This run uses the IHP SG13G2 PDK with a modified .lib file. The gates' delay, capacitance and power values were changed, so the results differ from those of the original IHP SG13G2. The other PDK files (.lef, .gds, wire RC) are unchanged.

### config.mk
export PLATFORM = ihp-sg13g2
export DESIGN_NAME = control_turnos
export DESIGN_NICKNAME = d
export VERILOG_FILES = /design/src/rtl/control_turnos_pkg.sv /design/src/rtl/contador_faltas.sv /design/src/rtl/control_turnos.sv
export SDC_FILE = /design/constraint.sdc
export NUM_CORES = 1
export LEC_CHECK = 0
export BUFFER_PORTS_ARGS = -buffer_cell sg13g2_buf_2
export CAP_MARGIN = 20
export CORE_MARGIN = 20
export CORE_UTILIZATION = 45
export DETAILED_ROUTE_END_ITERATION = 6
export HOLD_SLACK_MARGIN = 0.02
export LIB_FILES = /design/modified/sg13g2_stdcell_typ_1p20V_25C.lib
export PLACE_DENSITY_LB_ADDON = 0.3
export SETUP_SLACK_MARGIN = 0.05
export SKIP_LAST_GASP = 1
export SLEW_MARGIN = 20
export SYNTH_ARGS = -nofsm -noshare
export SYNTH_HDL_FRONTEND = slang
export SYNTH_HIERARCHICAL = 1
export SYNTH_SLANG_ARGS = --single-unit
### constraint.sdc
create_clock -name clk -period 2.45 [get_ports clk]
set_input_delay 0.3675 -clock clk [delete_from_list [all_inputs] [get_ports clk]]
set_output_delay 0.3675 -clock clk [all_outputs]
set_load 0.05 [all_outputs]
### src/rtl/control_turnos_pkg.sv
// Shared types and constants for the two-player turn sequencer.
package control_turnos_pkg;

    typedef enum logic [2:0] {
        INICIO = 3'd0,
        CARGA  = 3'd1,
        TURNO  = 3'd2,
        AUTO   = 3'd3,
        CAMBIO = 3'd4,
        FIN    = 3'd5
    } estado_t;

    localparam logic JUGADOR_1 = 1'b0;
    localparam logic JUGADOR_2 = 1'b1;

    localparam logic [1:0] GANADOR_NINGUNO = 2'b00;
    localparam logic [1:0] GANADOR_J1      = 2'b01;
    localparam logic [1:0] GANADOR_J2      = 2'b10;

endpackage

### src/rtl/contador_faltas.sv
// Per-player saturating count of consecutive timeouts.
module contador_faltas #(
    parameter int unsigned MAX_FALTAS = 3,
    parameter int unsigned ANCHO      = $clog2(MAX_FALTAS + 1)
) (
    input  logic clk,
    input  logic reset,
    input  logic limpiar,
    input  logic incrementar,
    output logic alcanzado
);
    localparam logic [ANCHO-1:0] MAXIMO = ANCHO'(MAX_FALTAS);

    logic [ANCHO-1:0] cuenta_d, cuenta_q;

    always_comb begin
        cuenta_d = cuenta_q;
        if (limpiar) begin
            cuenta_d = '0;
        end else if (incrementar && (cuenta_q != MAXIMO)) begin
            cuenta_d = cuenta_q + ANCHO'(1);
        end
    end

    // Looks at the next value so the FSM can act on the increment that reaches the limit.
    assign alcanzado = (cuenta_d == MAXIMO);

    always_ff @(posedge clk or posedge reset) begin
        if (reset) begin
            cuenta_q <= '0;
        end else begin
            cuenta_q <= cuenta_d;
        end
    end

endmodule

### src/rtl/control_turnos.sv
// Two-player turn sequencer: restarts the move timer each turn, handles timeouts,
// automatic moves and loss by abandonment. All outputs are registered.
module control_turnos
    import control_turnos_pkg::*;
#(
    parameter int unsigned MAX_FALTAS      = 3,
    parameter int unsigned ESPERA_AUTO_MAX = 1024
) (
    input  logic       clk,
    input  logic       reset,
    input  logic       iniciar,
    input  logic       jugada_valida,
    input  logic       fin_partida,
    input  logic       tiempo_agotado,
    input  logic       auto_hecha,
    output logic       reset_temporizador,
    output logic       enable_temporizador,
    output logic       jugador_actual,
    output logic       solicitar_auto,
    output logic       turno_activo,
    output logic       juego_terminado,
    output logic [1:0] ganador_tiempo,
    output logic [2:0] estado
);
    localparam int unsigned ANCHO_WD = $clog2(ESPERA_AUTO_MAX + 1);
    localparam logic [ANCHO_WD-1:0] WD_ULTIMO = ANCHO_WD'(ESPERA_AUTO_MAX - 1);

    estado_t               estado_d, estado_q;
    logic                  jugador_d, jugador_q;
    logic [1:0]            ganador_d, ganador_q;
    logic [ANCHO_WD-1:0]   wd_d, wd_q;
    logic [1:0]            limpiar, incrementar, alcanzado;
    logic                  reset_temp_q, enable_temp_q, solicitar_q, turno_q, terminado_q;

    contador_faltas #(.MAX_FALTAS(MAX_FALTAS)) u_faltas_j1 (
        .clk         (clk),
        .reset       (reset),
        .limpiar     (limpiar[0]),
        .incrementar (incrementar[0]),
        .alcanzado   (alcanzado[0])
    );

    contador_faltas #(.MAX_FALTAS(MAX_FALTAS)) u_faltas_j2 (
        .clk         (clk),
        .reset       (reset),
        .limpiar     (limpiar[1]),
        .incrementar (incrementar[1]),
        .alcanzado   (alcanzado[1])
    );

    always_comb begin
        estado_d    = estado_q;
        jugador_d   = jugador_q;
        ganador_d   = ganador_q;
        wd_d        = wd_q;
        limpiar     = 2'b00;
        incrementar = 2'b00;
        case (estado_q)
            INICIO: begin
                jugador_d = JUGADOR_1;
                ganador_d = GANADOR_NINGUNO;
                limpiar   = 2'b11;
                if (iniciar) estado_d = CARGA;
            end
            CARGA: estado_d = TURNO;
            TURNO: begin
                if (fin_partida) begin
                    estado_d  = FIN;
                    ganador_d = GANADOR_NINGUNO;
                end else if (jugada_valida) begin
                    limpiar[jugador_q] = 1'b1;
                    estado_d           = CAMBIO;
                end else if (tiempo_agotado) begin
                    incrementar[jugador_q] = 1'b1;
                    if (alcanzado[jugador_q]) begin
                        estado_d  = FIN;
                        ganador_d = (jugador_q == JUGADOR_1) ? GANADOR_J2 : GANADOR_J1;
                    end else begin
                        estado_d = AUTO;
                        wd_d     = '0;
                    end
                end
            end
            AUTO: begin
                if (fin_partida) begin
                    estado_d  = FIN;
                    ganador_d = GANADOR_NINGUNO;
                end else if (auto_hecha || (wd_q == WD_ULTIMO)) begin
                    estado_d = CAMBIO;
                end else begin
                    wd_d = wd_q + ANCHO_WD'(1);
                end
            end
            CAMBIO: begin
                jugador_d = ~jugador_q;
                estado_d  = CARGA;
            end
            FIN: begin
                if (iniciar) begin
                    estado_d  = CARGA;
                    jugador_d = JUGADOR_1;
                    ganador_d = GANADOR_NINGUNO;
                    limpiar   = 2'b11;
                end
            end
            default: begin
                estado_d  = INICIO;
                jugador_d = JUGADOR_1;
                ganador_d = GANADOR_NINGUNO;
            end
        endcase
    end

    always_ff @(posedge clk or posedge reset) begin
        if (reset) begin
            estado_q      <= INICIO;
            jugador_q     <= JUGADOR_1;
            ganador_q     <= GANADOR_NINGUNO;
            wd_q          <= '0;
            reset_temp_q  <= 1'b0;
            enable_temp_q <= 1'b0;
            solicitar_q   <= 1'b0;
            turno_q       <= 1'b0;
            terminado_q   <= 1'b0;
        end else begin
            estado_q      <= estado_d;
            jugador_q     <= jugador_d;
            ganador_q     <= ganador_d;
            wd_q          <= wd_d;
            reset_temp_q  <= (estado_d == CARGA);
            enable_temp_q <= (estado_d == TURNO);
            solicitar_q   <= (estado_d == AUTO);
            turno_q       <= (estado_d == TURNO);
            terminado_q   <= (estado_d == FIN);
        end
    end

    assign reset_temporizador  = reset_temp_q;
    assign enable_temporizador = enable_temp_q;
    assign jugador_actual      = jugador_q;
    assign solicitar_auto      = solicitar_q;
    assign turno_activo        = turno_q;
    assign juego_terminado     = terminado_q;
    assign ganador_tiempo      = ganador_q;
    assign estado              = estado_q;

endmodule

### ihp-sg13g2_excerpts/config.mk
# From ihp-sg13g2/config.mk (excerpt)
# A value set with ?= is a default, which the design's own settings replace.
export DONT_USE_CELLS += \
sg13g2_lgcp_1 \
sg13g2_sighold \
sg13g2_slgcp_1 \
sg13g2_dfrbp_2
export CORE_MARGIN ?= 17.5
export PLACE_DENSITY ?= 0.65
export MIN_ROUTING_LAYER    ?= Metal2
export MAX_ROUTING_LAYER    ?= Metal5
### ihp-sg13g2_excerpts/tech.lef
# From ihp-sg13g2/lef/sg13g2_tech.lef (excerpt)
LAYER Metal2
  TYPE ROUTING ;
  DIRECTION VERTICAL ;
  PITCH 0.48 ;
  WIDTH 0.20 ;
END Metal2
LAYER Metal3
  TYPE ROUTING ;
  DIRECTION HORIZONTAL ;
  PITCH 0.42 ;
  WIDTH 0.20 ;
END Metal3
LAYER Metal4
  TYPE ROUTING ;
  DIRECTION VERTICAL ;
  PITCH 0.48 ;
  WIDTH 0.20 ;
END Metal4
LAYER Metal5
  TYPE ROUTING ;
  DIRECTION HORIZONTAL ;
  PITCH 0.42 ;
  WIDTH 0.20 ;
END Metal5
# From ihp-sg13g2/lef/sg13g2_stdcell.lef (excerpt)
SITE CoreSite
  CLASS CORE ;
  SIZE 0.48 BY 3.78 ;
END CoreSite
### ihp-sg13g2_excerpts/setRC.tcl
# From ihp-sg13g2/setRC.tcl (excerpt)
# Resistance in kohm and capacitance in pF, per um of wire. Final timing uses extracted values instead.
set_layer_rc -layer Metal2 -resistance 2.53519E-03 -capacitance 1.69121E-04
set_layer_rc -layer Metal3 -resistance 1.54329E-03 -capacitance 1.82832E-04
set_layer_rc -layer Metal4 -resistance 6.31424E-04 -capacitance 1.66454E-04
set_layer_rc -layer Metal5 -resistance 6.84051E-04 -capacitance 8.57431E-05
set_wire_rc -signal -resistance 2.07259E-03 -capacitance 1.73072E-04
set_wire_rc -clock -resistance 2.48603E-03 -capacitance 1.44812E-04
### ihp-sg13g2_excerpts/modified/cells.lib
/* modified .lib (not the original values) */
/* An excerpt, not the whole library; the values are the modified ones that the flow read. It holds,
   for a selection of cell families, the type with the most instances after synthesis (run 1). Some
   cells of the worst setup path after synthesis (run 1) are included. Some of that path's arcs have
   their delay table, with only the index points near the path's slews and loads. Where several
   tables fit an arc's edges, the slowest sets its delay; tables that set no delay on this path are
   left out. The other tables are samples, cut to their first index points. Everything else is left
   out. */
/* /design/modified/sg13g2_stdcell_typ_1p20V_25C.lib (modified) */
library (sg13g2_stdcell_typ_1p20V_25C) {
  delay_model : table_lookup;
  capacitive_load_unit (1,pf);
  leakage_power_unit : "1pW";
  time_unit : "1ns";
  voltage_unit : "1V";
  nom_voltage : 1.2;
  power_lut_template (POWER_7x7ds1) {
    variable_1 : input_transition_time;
    variable_2 : total_output_net_capacitance;
  }
  lu_table_template (TIMING_DELAY_7x7ds1) {
    variable_1 : input_net_transition;
    variable_2 : total_output_net_capacitance;
  }
  power_lut_template (passive_POWER_7x1ds1) {
    variable_1 : input_transition_time;
  }
  cell (sg13g2_a21o_1) {
    area : 12.7008;
    pin (X) {
      direction : "output";
      function : "((A1*A2)+B1)";
      timing () {
        related_pin : "A2";
        timing_sense : positive_unate;
        timing_type : combinational;
        when : "!B1";
        cell_rise (TIMING_DELAY_7x7ds1) {
          index_1 ("0.0966, 0.174, 0.3294");
          index_2 ("0.001, 0.0234");
          values ( \
            "0.149747, 0.239931", \
            "0.180557, 0.272132", \
            "0.227038, 0.321114" \
          );
        }
      }
    }
    pin (A1) {
      direction : "input";
      capacitance : 0.00211971;
      rise_capacitance : 0.00211378;
      fall_capacitance : 0.00212565;
    }
    pin (A2) {
      direction : "input";
      capacitance : 0.00218973;
      rise_capacitance : 0.00222408;
      fall_capacitance : 0.00215536;
    }
    pin (B1) {
      direction : "input";
      capacitance : 0.00205267;
      rise_capacitance : 0.00210285;
      fall_capacitance : 0.0020025;
    }
  }
  cell (sg13g2_a21oi_1) {
    area : 9.072;
    cell_leakage_power : 85.8578;
    pin (Y) {
      direction : "output";
      function : "!((A1*A2)+B1)";
    }
    pin (A1) {
      direction : "input";
      capacitance : 0.00235086;
      rise_capacitance : 0.00232902;
      fall_capacitance : 0.0023727;
    }
    pin (A2) {
      direction : "input";
      capacitance : 0.0023786;
      rise_capacitance : 0.00241474;
      fall_capacitance : 0.00234246;
    }
    pin (B1) {
      direction : "input";
      capacitance : 0.00224507;
      rise_capacitance : 0.00230006;
      fall_capacitance : 0.00219008;
    }
  }
  cell (sg13g2_and3_1) {
    area : 12.7008;
    cell_leakage_power : 101.197;
    pin (X) {
      direction : "output";
      function : "(A*B*C)";
      timing () {
        related_pin : "A";
        timing_sense : positive_unate;
        timing_type : combinational;
        cell_fall (TIMING_DELAY_7x7ds1) {
          index_1 ("0.0186, 0.0966");
          index_2 ("0.001, 0.0234, 0.039");
          values ( \
            "0.054298, 0.105624, 0.137123", \
            "0.0855417, 0.138192, 0.169785" \
          );
        }
      }
    }
    pin (A) {
      direction : "input";
      capacitance : 0.0019525;
      rise_capacitance : 0.00194702;
      fall_capacitance : 0.00195798;
    }
    pin (B) {
      direction : "input";
      capacitance : 0.0019361;
      rise_capacitance : 0.00196853;
      fall_capacitance : 0.00190366;
    }
    pin (C) {
      direction : "input";
      capacitance : 0.00194231;
      rise_capacitance : 0.00198399;
      fall_capacitance : 0.00190063;
    }
  }
  cell (sg13g2_buf_2) {
    area : 9.072;
    cell_leakage_power : 108.927;
    pin (X) {
      direction : "output";
      function : "A";
      timing () {
        related_pin : "A";
        timing_sense : positive_unate;
        timing_type : combinational;
        cell_rise (TIMING_DELAY_7x7ds1) {
          index_1 ("0.0966, 0.174, 0.3294");
          index_2 ("0.001, 0.0468, 0.078");
          values ( \
            "0.11408, 0.200962, 0.254297", \
            "0.143634, 0.232323, 0.28574", \
            "0.186406, 0.280255, 0.332801" \
          );
        }
      }
    }
    pin (A) {
      direction : "input";
      capacitance : 0.00201683;
      rise_capacitance : 0.00205051;
      fall_capacitance : 0.00198315;
    }
  }
  cell (sg13g2_dfrbpq_1) {
    area : 48.9888;
    cell_leakage_power : 321.625;
    pin (Q) {
      direction : "output";
      function : "IQ";
      timing () {
        related_pin : "CLK";
        timing_sense : non_unate;
        timing_type : rising_edge;
        cell_rise (TIMING_DELAY_7x7ds1) {
          index_1 ("0.0186, 0.0966, 0.174");
          index_2 ("0.039, 0.0648");
          values ( \
            "0.376118, 0.478174", \
            "0.43045, 0.531997", \
            "0.466713, 0.568244" \
          );
        }
      }
    }
    pin (CLK) {
      direction : "input";
      capacitance : 0.00296356;
      rise_capacitance : 0.0031772;
      fall_capacitance : 0.0027143;
      internal_power () {
        rise_power (passive_POWER_7x1ds1) {
          index_1 ("0.0186, 0.0966, 0.174");
          values ( \
            "0.0111573, 0.0107671, 0.0107938" \
          );
        }
      }
    }
    pin (D) {
      direction : "input";
      capacitance : 0.00151899;
      rise_capacitance : 0.0015082;
      fall_capacitance : 0.0015298;
    }
    pin (RESET_B) {
      direction : "input";
      capacitance : 0.00544273;
      rise_capacitance : 0.00545335;
      fall_capacitance : 0.00543387;
    }
    ff (IQ,IQN) {
      clear : "RESET_B'";
      clocked_on : "CLK";
      next_state : "D";
    }
  }
  cell (sg13g2_inv_1) {
    area : 5.4432;
    cell_leakage_power : 40.9521;
    pin (Y) {
      direction : "output";
      function : "!(A)";
      timing () {
        related_pin : "A";
        timing_sense : negative_unate;
        timing_type : combinational;
        cell_fall (TIMING_DELAY_7x7ds1) {
          index_1 ("0.0186, 0.0966");
          index_2 ("0.001, 0.0234");
          values ( \
            "0.0328083, 0.119045", \
            "0.0654789, 0.194452" \
          );
        }
      }
    }
    pin (A) {
      direction : "input";
      capacitance : 0.00249468;
      rise_capacitance : 0.0025397;
      fall_capacitance : 0.00244967;
    }
  }
  cell (sg13g2_mux2_1) {
    area : 18.144;
    cell_leakage_power : 142.877;
    pin (X) {
      direction : "output";
      function : "(!S*A0)+(S*A1)";
      timing () {
        related_pin : "A0";
        timing_sense : positive_unate;
        timing_type : combinational;
        cell_fall (TIMING_DELAY_7x7ds1) {
          index_1 ("0.0186, 0.0966, 0.174");
          index_2 ("0.001, 0.0234, 0.039");
          values ( \
            "0.141891, 0.250559, 0.305276", \
            "0.188023, 0.298284, 0.353273", \
            "0.222973, 0.336545, 0.391968" \
          );
        }
      }
    }
    pin (A0) {
      direction : "input";
      capacitance : 0.00230786;
      rise_capacitance : 0.0023431;
      fall_capacitance : 0.00227261;
    }
    pin (A1) {
      direction : "input";
      capacitance : 0.00239423;
      rise_capacitance : 0.00242933;
      fall_capacitance : 0.00235913;
    }
    pin (S) {
      direction : "input";
      capacitance : 0.00419176;
      rise_capacitance : 0.00423017;
      fall_capacitance : 0.00415334;
    }
  }
  cell (sg13g2_nand2_1) {
    area : 7.2576;
    cell_leakage_power : 55.247;
    pin (Y) {
      direction : "output";
      function : "!(A*B)";
    }
    pin (A) {
      direction : "input";
      capacitance : 0.00245304;
      rise_capacitance : 0.00248849;
      fall_capacitance : 0.00241759;
    }
    pin (B) {
      direction : "input";
      capacitance : 0.0025314;
      rise_capacitance : 0.00263163;
      fall_capacitance : 0.00243117;
    }
  }
  cell (sg13g2_nand2_2) {
    area : 10.8864;
    pin (Y) {
      direction : "output";
      function : "!(A*B)";
      timing () {
        related_pin : "B";
        timing_sense : negative_unate;
        timing_type : combinational;
        cell_fall (TIMING_DELAY_7x7ds1) {
          index_1 ("0.174, 0.3294");
          index_2 ("0.001, 0.0468");
          values ( \
            "0.0770917, 0.219856", \
            "0.0953071, 0.276316" \
          );
        }
      }
    }
    pin (A) {
      direction : "input";
      capacitance : 0.00475288;
      rise_capacitance : 0.00483159;
      fall_capacitance : 0.00467418;
    }
    pin (B) {
      direction : "input";
      capacitance : 0.00485616;
      rise_capacitance : 0.00505946;
      fall_capacitance : 0.00465286;
    }
  }
  cell (sg13g2_nor2_1) {
    area : 7.2576;
    cell_leakage_power : 43.1202;
    pin (Y) {
      direction : "output";
      function : "!(A+B)";
      internal_power () {
        related_pin : "B";
        rise_power (POWER_7x7ds1) {
          index_1 ("0.0186, 0.0966, 0.174");
          index_2 ("0.001, 0.0234");
          values ( \
            "0.00186792, 0.00221729", \
            "0.00179816, 0.00200548", \
            "0.00192702, 0.00198698" \
          );
        }
      }
    }
    pin (A) {
      direction : "input";
      capacitance : 0.00294946;
      rise_capacitance : 0.00292181;
      fall_capacitance : 0.0029771;
    }
    pin (B) {
      direction : "input";
      capacitance : 0.00283149;
      rise_capacitance : 0.00290299;
      fall_capacitance : 0.00275998;
    }
  }
  cell (sg13g2_nor4_1) {
    area : 10.8864;
    pin (Y) {
      direction : "output";
      function : "!(A+B+C+D)";
      timing () {
        related_pin : "C";
        timing_sense : negative_unate;
        timing_type : combinational;
        cell_rise (TIMING_DELAY_7x7ds1) {
          index_1 ("0.0186, 0.0966, 0.174");
          index_2 ("0.001, 0.0234");
          values ( \
            "0.127897, 0.477558", \
            "0.159251, 0.511407", \
            "0.181497, 0.543477" \
          );
        }
      }
    }
    pin (A) {
      direction : "input";
      capacitance : 0.00289715;
      rise_capacitance : 0.00286383;
      fall_capacitance : 0.00293046;
    }
    pin (B) {
      direction : "input";
      capacitance : 0.00291291;
      rise_capacitance : 0.00290405;
      fall_capacitance : 0.00292176;
    }
    pin (C) {
      direction : "input";
      capacitance : 0.00288316;
      rise_capacitance : 0.00289658;
      fall_capacitance : 0.00286973;
    }
    pin (D) {
      direction : "input";
      capacitance : 0.00274761;
      rise_capacitance : 0.00283673;
      fall_capacitance : 0.00265851;
    }
  }
  cell (sg13g2_o21ai_1) {
    area : 9.072;
    cell_leakage_power : 97.5128;
    pin (Y) {
      direction : "output";
      function : "!((A1+A2)*B1)";
      timing () {
        related_pin : "A1";
        timing_sense : negative_unate;
        timing_type : combinational;
        cell_rise (TIMING_DELAY_7x7ds1) {
          index_1 ("0.0186, 0.0966");
          index_2 ("0.001, 0.0234");
          values ( \
            "0.104273, 0.348858", \
            "0.148743, 0.39941" \
          );
        }
      }
      internal_power () {
        related_pin : "B1";
        rise_power (POWER_7x7ds1) {
          index_1 ("0.0186, 0.0966, 0.174");
          index_2 ("0.001, 0.0234, 0.039");
          values ( \
            "0.00131187, 0.00170969, 0.00170378", \
            "0.00119306, 0.00152686, 0.00155704", \
            "0.00130792, 0.0014148, 0.00152043" \
          );
        }
      }
    }
    pin (A1) {
      direction : "input";
      capacitance : 0.00330412;
      rise_capacitance : 0.0033949;
      fall_capacitance : 0.00321334;
    }
    pin (A2) {
      direction : "input";
      capacitance : 0.00327379;
      rise_capacitance : 0.00345699;
      fall_capacitance : 0.00309059;
    }
    pin (B1) {
      direction : "input";
      capacitance : 0.00314544;
      rise_capacitance : 0.00323363;
      fall_capacitance : 0.00305725;
    }
  }
  cell (sg13g2_or2_1) {
    area : 9.072;
    cell_leakage_power : 74.6817;
    pin (X) {
      direction : "output";
      function : "(A+B)";
      timing () {
        related_pin : "A";
        timing_sense : positive_unate;
        timing_type : combinational;
        cell_rise (TIMING_DELAY_7x7ds1) {
          index_1 ("0.0186, 0.0966, 0.174");
          index_2 ("0.001, 0.0234, 0.039");
          values ( \
            "0.0501664, 0.108883, 0.147539", \
            "0.0832421, 0.142425, 0.181127", \
            "0.104572, 0.164529, 0.203195" \
          );
        }
      }
    }
    pin (A) {
      direction : "input";
      capacitance : 0.00269094;
      rise_capacitance : 0.00268064;
      fall_capacitance : 0.00270123;
    }
    pin (B) {
      direction : "input";
      capacitance : 0.00250386;
      rise_capacitance : 0.00256037;
      fall_capacitance : 0.00244734;
    }
  }
}
Results with the modified .lib:
# The excerpt's cells in the synthesized netlist (run 1)
[synth_cell_usage] cell="dfrbpq_1" count=25 area_um2=1224.7
[synth_cell_usage] cell="o21ai_1" count=18 area_um2=163.3
[synth_cell_usage] cell="nor2_1" count=18 area_um2=130.6
[synth_cell_usage] cell="nand2_1" count=15 area_um2=108.9
[synth_cell_usage] cell="inv_1" count=11 area_um2=59.9
[synth_cell_usage] cell="a21oi_1" count=10 area_um2=90.7
[synth_cell_usage] cell="mux2_1" count=5 area_um2=90.7
[synth_cell_usage] cell="and3_1" count=5 area_um2=63.5
[synth_cell_usage] cell="a21o_1" count=4 area_um2=50.8
[synth_cell_usage] cell="buf_2" count=3 area_um2=27.2
[synth_cell_usage] cell="or2_1" count=3 area_um2=27.2
[synth_cell_usage] cell="nor4_1" count=2 area_um2=21.8
[synth_cell_usage] cell="nand2_2" count=1 area_um2=10.9
[synth_cell_usage] cell="types not in the excerpt (19)" count=52 area_um2=549.6
[synth_cell_usage] cell="all cells" count=172 area_um2=2619.8

# Slew, load and delay along the worst setup path after synthesis (run 1)
# Ideal clock, no wire load.
[synth_launch] path_kind="flip-flop to flip-flop" launch_clk_at_ns=0.0000
[synth_path_arcs] cell="dfrbpq_1" pins="CLK->Q" edge_in_out="rise->rise" in_slew_ns=0.0000 fanout=2 output_load_pF=0.0520 arc_delay_ns=0.4148
[synth_path_arcs] cell="buf_2" pins="A->X" edge_in_out="rise->rise" in_slew_ns=0.3094 fanout=9 output_load_pF=0.0233 arc_delay_ns=0.2262
[synth_path_arcs] cell="nor2b_1" pins="B_N->Y" edge_in_out="rise->rise" in_slew_ns=0.0819 fanout=4 output_load_pF=0.0092 arc_delay_ns=0.1929
[synth_path_arcs] cell="nand2_1" pins="A->Y" edge_in_out="rise->fall" in_slew_ns=0.1309 fanout=3 output_load_pF=0.0084 arc_delay_ns=0.1083
[synth_path_arcs] cell="nor2_1" pins="B->Y" edge_in_out="fall->rise" in_slew_ns=0.0847 fanout=2 output_load_pF=0.0046 arc_delay_ns=0.1024
[synth_path_arcs] cell="a21o_1" pins="A2->X" edge_in_out="rise->rise" in_slew_ns=0.1185 fanout=2 output_load_pF=0.0055 arc_delay_ns=0.1765
[synth_path_arcs] cell="inv_1" pins="A->Y" edge_in_out="rise->fall" in_slew_ns=0.0497 fanout=2 output_load_pF=0.0039 arc_delay_ns=0.0593
[synth_path_arcs] cell="and3_1" pins="A->X" edge_in_out="fall->fall" in_slew_ns=0.0406 fanout=1 output_load_pF=0.0023 arc_delay_ns=0.0661
[synth_path_arcs] cell="mux2_1" pins="A0->X" edge_in_out="fall->fall" in_slew_ns=0.0186 fanout=4 output_load_pF=0.0103 arc_delay_ns=0.1870
[synth_path_arcs] cell="o21ai_1" pins="A1->Y" edge_in_out="fall->rise" in_slew_ns=0.0832 fanout=2 output_load_pF=0.0070 arc_delay_ns=0.2086
[synth_path_arcs] cell="nand2_2" pins="B->Y" edge_in_out="rise->fall" in_slew_ns=0.1823 fanout=7 output_load_pF=0.0184 arc_delay_ns=0.1332
[synth_path_arcs] cell="nor4_1" pins="C->Y" edge_in_out="fall->rise" in_slew_ns=0.0906 fanout=1 output_load_pF=0.0029 arc_delay_ns=0.1870
[synth_path_arcs] cell="nor2_1" pins="A->Y" edge_in_out="rise->fall" in_slew_ns=0.1534 fanout=1 output_load_pF=0.0015 arc_delay_ns=0.0846
[synth_path_end] arrival_time_ns=2.1469 t_required_ns=2.2658 slack_ns=0.1189

Results with the modified .lib:
==> results.md, run 1 <==
* Max-fanout violation count at 0
* CTS Sinks at 25
* Buf/Inv on CP at 1
* Final worst path period share at 0.898
* Final clock skew at 0.00996 ns
* GP Congestion at 0.528
* Average wire per standard cell at 23.6 um
* Hold Path Class: flip-flop to flip-flop
* Routed vias/inst at 6.59
* Max-slew violations at 0
* Nets at 204
* First-pass GRT wire length at 7.47 mm
* Commonest non-fill, non-tap cell in the layout: dfrbpq_1
* Synthesized area at 2620 um2
* Rows at 19
* Leakage at 0.0950 uW
* PortBufs at 17
* Die ar. at 13500 um2
* Fin crit period at 2.20 ns
* Max VDD drop at 3.87 mV
* Vias in the first global route at 1252
* Total core area at 5450 um2
* Clock buffer depth at 2
* YS warnings at 5
* ANT cells at 0
* Drt first pass iters at 4
* WP data arrival at 2.27 ns
* Die height at 116 um
* ANT nets after route at 0
* Max-Cap Viols at 0
* CP max FO at 7
* Synth-to-Final Area Change at 10.5%
* All-layer global routing usage at 0.0481
* Metal3 Track Usage GR at 0.0771
* Number of buffers created by CTS at 5
* Congestion Overflow GR at 0
* Critical Path Start Type: flip-flop
* CTS tree: built
* Worst-path clk slew at 0.07 ns
* Fin Setup TNS at 0 ns
* Clk Latency, worst-skew pair at 0.24 ns
* Routed WL at 4.67 mm
* Synth area leaders: dfrbpq_1 47%, o21ai_1 6.2%, nor2_1 5.0%
* RSZ-0062 raised after global routing: no
* Sequential standard cell area at 1230 um2
* Top-level port count at 18
* Worst hold slack at 0.435 ns
* Drt drc at 0
* Average size of a mapped cell at 15.2 um2
* H-tree depth at 2
* Largest area contributor in the netlist: dfrbpq_1
* Outcome: completed
* Metal2 usage at 0.121
* Most frequent cells in the layout: 24 x dfrbpq_1, 18 x o21ai_1, 17 x nor2_1, 17 x buf_2, 15 x nand2_1
* Tap cells at 0
* Via Count at 1305
* Most crowded layer after global routing: Metal2
* Fin area at 2890 um2
* Delay-heaviest family, CP: simple AND/OR/NAND/NOR gates
* Final hold violations at 0
* Critical Path Most Common Cell: nor2_1
* Worst setup EP type: flip-flop
* Post-synthesis register bit count at 25
* Post-DP HPWL at 3.59 mm
* Area post-placement at 2770 um2
* Root buffer cell: buf_4
* Least-Margin Pin Slew at 0.447 ns
* Slowest CP cell: dfrbpq_1
* Post-synth top area share at 0.467
* Synth Instances at 172
* Crit Path Class: flip-flop to flip-flop
* Netlist cell types at 32
* Seq/Total Area, Yosys at 0.467
* Fmax at 455 MHz
* Rel. slew slack at 0.822
* Worst Path Required at 2.52 ns
* Share of post-route cells with drive strength above 1 at 0.177
* Final Setup Violations at 0
* PwrDens at 492 nW/um2
* Metal4 Usage GRT at 0
* Post-Syn Nets at 179
* Initial antenna violation count at 0
* Crit path largest cell delay at 0.31 ns
* Initial DRC Count at 46
* Die width at 116 um
* Total power at 1420 uW
* Worst-path cell chain: nor2b_2 > nand2_1 > nor2_1 > a21o_1 > inv_1 > and3_1 > mux2_1 > o21ai_1 > nand2_2 > nor4_1 > nor2_1
* Largest net degree at the start of global routing at 9
* Fillers at 321
* Initial Utilization at 0.481
* Area of the multi-input gates at 1290 um2
==> flip-flops by register name (all words and copies together), names as in the netlist <==
register	count
wd_q	11
estado	3
ganador_tiempo	2
u_faltas_j1/cuenta_q	2
u_faltas_j2/cuenta_q	2
juego_terminado	1
jugador_actual	1
reset_temporizador	1
solicitar_auto	1
turno_activo	1
==> power breakdown <==
part | switching [uW] | internal, uW | total, uW
registers | 66.2 | 712 | 778
logic | 278 | 161 | 439
clock network | 93.7 | 113 | 207
==> cell type report <==
class,instances,area share
Multi-Input combinational cell,130,0.445
Sequential cell,25,0.424
Timing Repair Buffer,23,0.0683
Clock buffer,8,0.0401
Inverter,12,0.0232
==> repair_timing <==
| action | CTS | global route |
|---|---|---|
| endpoints found under the hold margin | 0 | 0 |
| endpoints found under the setup margin | 0 | 9 |
| setup buffers | 0 | 0 |
| hold buffers | 0 | 0 |
| resized for setup | 0 | 3 |
==> through the flow <==
stage	util	std cells	setup WS [ns]
after floorplan	-	172	0.119
after global placement	0.508	190	0.212
after detailed placement	0.508	190	0.105
after CTS	0.530	198	0.171
after global routing	0.531	198	0.0199
final	0.531	198	0.251
==> cell usage after synthesis <==
cell type / count
nand3b_1: 4
or2_2: 2
or2_1: 3
and2_1: 4
and3_1: 5
nor2_2: 1
nand4_1: 1
nor4_1: 2
or4_1: 2
a221oi_1: 1
inv_2: 1
a21oi_1: 10
nor4_2: 1
buf_4: 1
buf_2: 3
nand2b_1: 5
a21o_1: 4
nor3_2: 1
dfrbpq_1: 25
nor2_1: 18
inv_1: 11
and4_1: 1
buf_1: 1
nor2b_1: 6
nor3_1: 8
nand3_1: 6
o21ai_1: 18
nand2_1: 15
a22oi_1: 5
mux2_1: 5
nand2_2: 1
or3_1: 1
==> path summary, 6_finish.rpt <==
| check | start | endpoint | slack [ns] | cells past startpoint |
|---|---|---|---|---|
| max in group asynchronous | reset | juego_terminado$_DFF_PP0_ | 1.32 | 3 |
| hold / removal | wd_q[10]$_DFFE_PP0P_ | wd_q[10]$_DFFE_PP0P_ | 0.43 | 2 |
| hold reg to reg | wd_q[10]$_DFFE_PP0P_ | wd_q[10]$_DFFE_PP0P_ | 0.43 | 2 |
| setup / recovery | estado[1]$_DFF_PP0_ | wd_q[10]$_DFFE_PP0P_ | 0.25 | 11 |
| min in group asynchronous | reset | u_faltas_j1/cuenta_q[0]$_DFF_PP0_ | 0.46 | 2 |
| setup reg to reg | estado[1]$_DFF_PP0_ | wd_q[10]$_DFFE_PP0P_ | 0.25 | 11 |
==> logic make-up (layout without fill, tap and decap cells) <==
logic type      Yosys count  after routing  share of synthesized area
flops                    25             25                      0.467
buf+inv                  17             43                     0.0443
simple gates             87             87                      0.311
mux                       5              5                     0.0346
compound gates           38             38                      0.143
==> tightest hold or removal path, delay by kind of cell, from the launching register on <==
kind / cells / cell delay (ns)
flops: 1 / 0.27
compound gates: 1 / 0.07
simple gates: 1 / 0.05
==> per-layer routing <==
metal	share of wire	up-vias	wire length, um
Metal5	0.00086	-	4
Metal3	0.45	28	2100
Metal4	0.022	3	102
Metal2	0.53	608	2460
Metal1	-	666	-
Power figures use the tool's default switching activity.
==> run 2, diff against run 1 <==
PLACE_DENSITY = 0.65   (was unset)
PLACE_DENSITY_LB_ADDON = unset   (was 0.3)
SETUP_SLACK_MARGIN = unset   (was 0.05)
Results with the modified .lib:
==> run 2 against run 1 <==
Effect of this change:
- global-route usage is 0.22 points higher
- worst hold slack worse by 0.010 ns
- critical endpoint unchanged
- sequential cell count stayed put
- largest cell class unchanged
- final area is 0.31% higher
==> results.md, run 2 (synthesis results as in run 1) <==
* All-layer global routing usage at 0.0504 (+0.00225)
* Share of post-route cells with drive strength above 1 at 0.181 (+0.00414)
* CTS tree: built
* Most crowded layer after global routing: Metal2
* Metal2 usage at 0.120 (-0.000348)
* Top-level port count at 18 (unchanged)
* Hold Path Depth at 2 (unchanged)
* H-tree depth at 2 (unchanged)
* Rel. slew slack at 0.762 (-0.0598)
* ANT cells at 0 (unchanged)
* Average wire per standard cell at 24.2 um (+2.8%)
* Fin crit period at 2.22 ns (+0.0205 ns)
* Rows at 19 (unchanged)
* Die width at 116 um (unchanged)
* PortBufs at 17 (unchanged)
* Metal4 Usage GRT at 0 (unchanged)
* Clock buffer depth at 2 (unchanged)
* Initial Utilization at 0.481 (unchanged)
* ANT nets after route at 0 (unchanged)
* Routed vias/inst at 6.53 (-0.88%)
* Initial DRC Count at 72 (+57%)
* PwrDens at 494 nW/um2 (+0.34%)
* Die ar. at 13500 um2 (unchanged)
* Fmax at 450 MHz (-0.92%)
* CTS Sinks at 25 (unchanged)
* Largest net degree at the start of global routing at 9 (unchanged)
* Synth-to-Final Area Change at 10.8%
* Least-Margin Pin Slew at 0.597 ns (+0.150 ns)
* Vias in the first global route at 1268 (+1.3%)
* Final hold violations at 0 (unchanged)
* Most frequent cells in the layout: 25 x dfrbpq_1, 18 x o21ai_1, 18 x buf_2, 17 x nor2_1, 15 x nand2_1
* DR WL Metal4 at 123 um (+21%)
* Hold Path Class: flip-flop to flip-flop
* Worst hold slack at 0.424 ns (-0.0104 ns)
* CP max FO at 7 (unchanged)
* Worst Path Required at 2.52 ns (about the same)
* Max-Cap Viols at 0 (unchanged)
* Critical Path Start Type: flip-flop
* Number of buffers created by CTS at 5 (unchanged)
* Die height at 116 um (unchanged)
* Leakage at 0.0964 uW (+1.5%)
* Drt drc at 0 (unchanged)
* Reg2reg path depth at 11 (unchanged)
* Routed WL at 4.82 mm (+3.3%)
* Final clock skew at 0.0166 ns (+0.00666 ns)
* Drt first pass iters at 4 (unchanged)
* Congestion Overflow GR at 0 (unchanged)
* Worst setup EP type: flip-flop
* Post-DP HPWL at 3.70 mm (+3.1%)
* Metal2 WL at 2.47 mm (+0.53%)
* GP Congestion at 0.526 (-0.34%)
* Worst-path clk slew at 0.06 ns (about the same)
* Outcome: completed
* First-pass GRT wire length at 7.68 mm (+2.8%)
* Final worst path period share at 0.906 (+0.00836)
* Crit Path Class: flip-flop to flip-flop
* Clk Latency, worst-skew pair at 0.25 ns (about the same)
* Tap cells at 0 (unchanged)
* Initial antenna violation count at 0 (unchanged)
* WP data arrival at 2.29 ns (+0.02 ns)
* Root buffer cell: buf_4
* Metal3 WL post-DR at 2.23 mm (+6.0%)
* Fin Setup TNS at 0 ns (unchanged)
* Via Count at 1300 (-0.38%)
* CTS Hold Bufs at 0 (unchanged)
* Nets at 205 (+0.49%)
* Total core area at 5450 um2 (unchanged)
* Worst slack at placement at 0.0843 ns (-0.0206 ns)
* Max reg flops at 11 (unchanged)
* Metal3 Track Usage GR at 0.0852 (+0.00807)
* Max-fanout violation count at 0 (unchanged)
* Reg with most FFs: wd_q
* Final Setup Violations at 0 (unchanged)
* Worst setup margin at 0.230 ns (-0.0205 ns)
* Max VDD drop at 2.67 mV (-31%)
* Commonest non-fill, non-tap cell in the layout: dfrbpq_1
* Max-slew violations at 0 (unchanged)
* Total power at 1430 uW (+0.66%)
* RSZ-0062 raised after global routing: no
run 2: cell count changes in the layout (fill, tap and decap cells not counted), sizes merged:
cell,before,now
buf,31,32
run 2: final timing paths:
| path | startpoint | to | slack [ns] |
|---|---|---|---|
| setup / recovery | estado[1]$_DFF_PP0_ | wd_q[10]$_DFFE_PP0P_ | 0.23 |
| hold reg to reg | wd_q[10]$_DFFE_PP0P_ | wd_q[10]$_DFFE_PP0P_ | 0.42 |
| max in group asynchronous | reset | wd_q[10]$_DFFE_PP0P_ | 1.33 |
| min in group asynchronous | reset | u_faltas_j1/cuenta_q[0]$_DFF_PP0_ | 0.46 |
| setup reg to reg | estado[1]$_DFF_PP0_ | wd_q[10]$_DFFE_PP0P_ | 0.23 |
| hold / removal | wd_q[10]$_DFFE_PP0P_ | wd_q[10]$_DFFE_PP0P_ | 0.42 |
run 2: layout make-up:
class | count | area, um2
sequential | 25 | 1220
multi-input combinational | 130 | 1290
inverter | 12 | 68.9
fill | 304 | 2540
timing repair buffer | 24 | 207
clock buffer | 8 | 116
run 2: timing repair:
item,in CTS,in global routing
setup buffers,0,1
resized for setup,0,4
setup endpoints to repair,0,7
run 2: critical path, cell delays in order (launching register included):
cell and delay (ns):
dfrbpq_1 0.30, nor2b_2 0.21, nand2_1 0.13, nor2_1 0.12, a21o_1 0.19, inv_1 0.08
and3_1 0.07, mux2_1 0.21, o21ai_1 0.22, nand2_2 0.19, nor4_1 0.21, nor2_1 0.10
run 2: power by group:
group / total [uW] / switching (uW) / internal (uW)
clock network: 210 / 96.8 / 113
registers: 770 / 60.7 / 709
logic: 452 / 288 / 164
total: 1430 / 445 / 987
run 2: per-layer routing:
| metal | share of wire | vias up |
|---|---|---|
| Metal5 | 0 | - |
| Metal4 | 0.025 | 0 |
| Metal3 | 0.46 | 35 |
| Metal2 | 0.51 | 595 |
| Metal1 | - | 670 |
run 2: through the flow:
stage	util	std cells	cell area, um2
floorplan	-	172	2620
global placement	0.508	190	2770
detailed placement	0.508	190	2770
CTS	0.530	198	2880
global route	0.533	199	2900
finish	0.533	199	2900
==> run 3, diff against run 2 <==
CORE_UTILIZATION = 49   (was 45)
PLACE_DENSITY = 0.7   (was 0.65)
Results with the modified .lib:
==> run 3 against run 2 <==
Effect of this change:
- clock-buffer cell count unchanged
- non-clock buffer count unchanged
- register-to-register slack about the same
- clock skew down 0.011 ns
- setup slack worse by 0.0078 ns
- worst hold slack better by 0.0064 ns
- wire length down 3.6%
- die area down 5.4%
- maximum frequency down 0.35%
- final area unchanged
- power down 0.70%
- highest routed layer unchanged
==> results.md, run 3 (synthesis results as in run 1) <==
* Initial DRC Count at 120 (+67%)
* PortBufs at 17 (unchanged)
* ANT cells at 0 (unchanged)
* Max-fanout violation count at 0 (unchanged)
* Worst-path cell chain: nor2b_2 > nand2_1 > nor2_1 > a21o_1 > inv_1 > and3_1 > mux2_1 > o21ai_1 > nand2_2 > nor4_1 > nor2_1
* Commonest non-fill, non-tap cell in the layout: dfrbpq_1
* Top-level port count at 18 (unchanged)
* Share of post-route cells with drive strength above 1 at 0.181 (unchanged)
* Die height at 113 um (-2.7%)
* Fin util at 0.585 (+0.0518)
* Drt first pass iters at 4 (unchanged)
* Final clock skew at 0.00524 ns (-0.0114 ns)
* All-layer global routing usage at 0.0536 (+0.00330)
* Worst-path clk slew at 0.06 ns (about the same)
* Area post-placement at 2770 um2 (unchanged)
* Fmax at 449 MHz (-0.35%)
* Die width at 113 um (-2.7%)
* Slowest CP cell: dfrbpq_1
* Clk Latency, worst-skew pair at 0.24 ns (about the same)
* CP max FO at 7 (unchanged)
* Max-slew violations at 0 (unchanged)
* Tap cells at 0 (unchanged)
* Reg with most FFs: wd_q
* Via Count at 1291 (-0.69%)
* Final worst path period share at 0.909 (+0.00317)
* Nets at 205 (unchanged)
* Critical Path Most Common Cell: nor2_1
* Drt drc at 0 (unchanged)
* Outcome: completed
* Least-Margin Pin Slew at 0.453 ns (-0.144 ns)
* Rows at 18 (-1)
* Crit Path Class: flip-flop to flip-flop
* Die ar. at 12800 um2 (-5.4%)
* Synth-to-Final Area Change at 10.8% (unchanged)
* Crit path largest cell delay at 0.30 ns (about the same)
* Final Setup Violations at 0 (unchanged)
* Hold Path Class: flip-flop to flip-flop
* Fin area at 2900 um2 (unchanged)
* Worst setup EP type: flip-flop
* Clock buffer depth at 2 (unchanged)
* Number of buffers created by CTS at 5 (unchanged)
* Final hold violations at 0 (unchanged)
* Worst Path Required at 2.52 ns (about the same)
* CTS Sinks at 25 (unchanged)
* Root buffer cell: buf_4
* Leakage at 0.0787 uW (-18%)
* CTS Hold Bufs at 0 (unchanged)
* Rel. slew slack at 0.819 (+0.0574)
* Average wire per standard cell at 23.4 um (-3.6%)
* Fin Setup TNS at 0 ns (unchanged)
* Post-DP HPWL at 3.55 mm (-4.2%)
* Vias in the first global route at 1266 (-0.16%)
* Critical Path Start Type: flip-flop
* Largest net degree at the start of global routing at 9 (unchanged)
* H-tree depth at 2 (unchanged)
* Max VDD drop at 4.73 mV (+77%)
* Routed vias/inst at 6.49 (-0.69%)
* WP data arrival at 2.30 ns (about the same)
* Max-Cap Viols at 0 (unchanged)
* Routed WL at 4.65 mm (-3.6%)
* GP Congestion at 0.471 (-10%)
* Fin crit period at 2.23 ns (+0.00777 ns)
* Most frequent cells in the layout: 24 x dfrbpq_1, 18 x o21ai_1, 17 x nor2_1, 17 x buf_2, 15 x nand2_1
* First-pass GRT wire length at 7.65 mm (-0.29%)
* CTS tree: built
* Congestion Overflow GR at 0 (unchanged)
* ANT nets after route at 0 (unchanged)
* Max reg flops at 11 (unchanged)
* Initial Utilization at 0.528 (+0.0468)
* PwrDens at 490 nW/um2 (-0.70%)
* Total core area at 4960 um2 (-8.9%)
* Initial antenna violation count at 0 (unchanged)
## run 3: final cells by class
type                       instances  area, um2
fill                             281       2060
multi-input combinational        130       1290
sequential                        25       1230
timing repair buffer              24        205
clock buffer                       8        116
inverter                          12       68.9
## run 3: stage by stage
step           setup WS (ns)  power (uW)  hold slack [ns]  instances
2_1_floorplan          0.119        1100            0.377        172
3_3_place_gp           0.201        1210            0.393        190
3_5_place_dp          0.0895        1220            0.404        190
4_1_cts                0.165        1420            0.429        198
5_1_grt              -0.0263        1500            0.445        199
6_report               0.222        1420            0.431        199
## run 3: power breakdown
part,internal [uW],switching [uW]
logic,163,284
clock network,113,90.9
registers,712,59.6
total,988,435
## run 3: repair_timing
action / CTS / global route
gates resized for setup: 0 / 4
endpoints found under the setup margin: 0 / 12
setup buffers: 0 / 1
## run 3: critical path: cells and delay by family (launching register included)
family | cells | cell delay [ns]
and+or+nand+nor | 7 | 1.05
AOI/OAI and AO/OA | 2 | 0.41
DFF | 1 | 0.30
muxes | 1 | 0.22
buffers and inverters | 1 | 0.07
## run 3: final timing paths
| path | startpoint | end | slack [ns] | cells past startpoint |
|---|---|---|---|---|
| max in group asynchronous | reset | turno_activo$_DFF_PP0_ | 1.35 | 3 |
| max | estado[1]$_DFF_PP0_ | wd_q[10]$_DFFE_PP0P_ | 0.22 | 11 |
| min reg2reg | wd_q[10]$_DFFE_PP0P_ | wd_q[10]$_DFFE_PP0P_ | 0.43 | 2 |
| min | wd_q[10]$_DFFE_PP0P_ | wd_q[10]$_DFFE_PP0P_ | 0.43 | 2 |
| min in group asynchronous | reset | u_faltas_j2/cuenta_q[1]$_DFF_PP0_ | 0.46 | 2 |
| max reg2reg | estado[1]$_DFF_PP0_ | wd_q[10]$_DFFE_PP0P_ | 0.22 | 11 |
## run 3: routing by layer
| layer | wire, um | vias up | global-route usage | share of wire |
|---|---|---|---|---|
| Metal1 | - | 670 | - | - |
| Metal2 | 2350 | 575 | 0.138 | 0.51 |
| Metal3 | 2100 | 46 | 0.0833 | 0.45 |
| Metal4 | 204 | 0 | 0 | 0.044 |
| Metal5 | 0 | - | 0 | 0 |
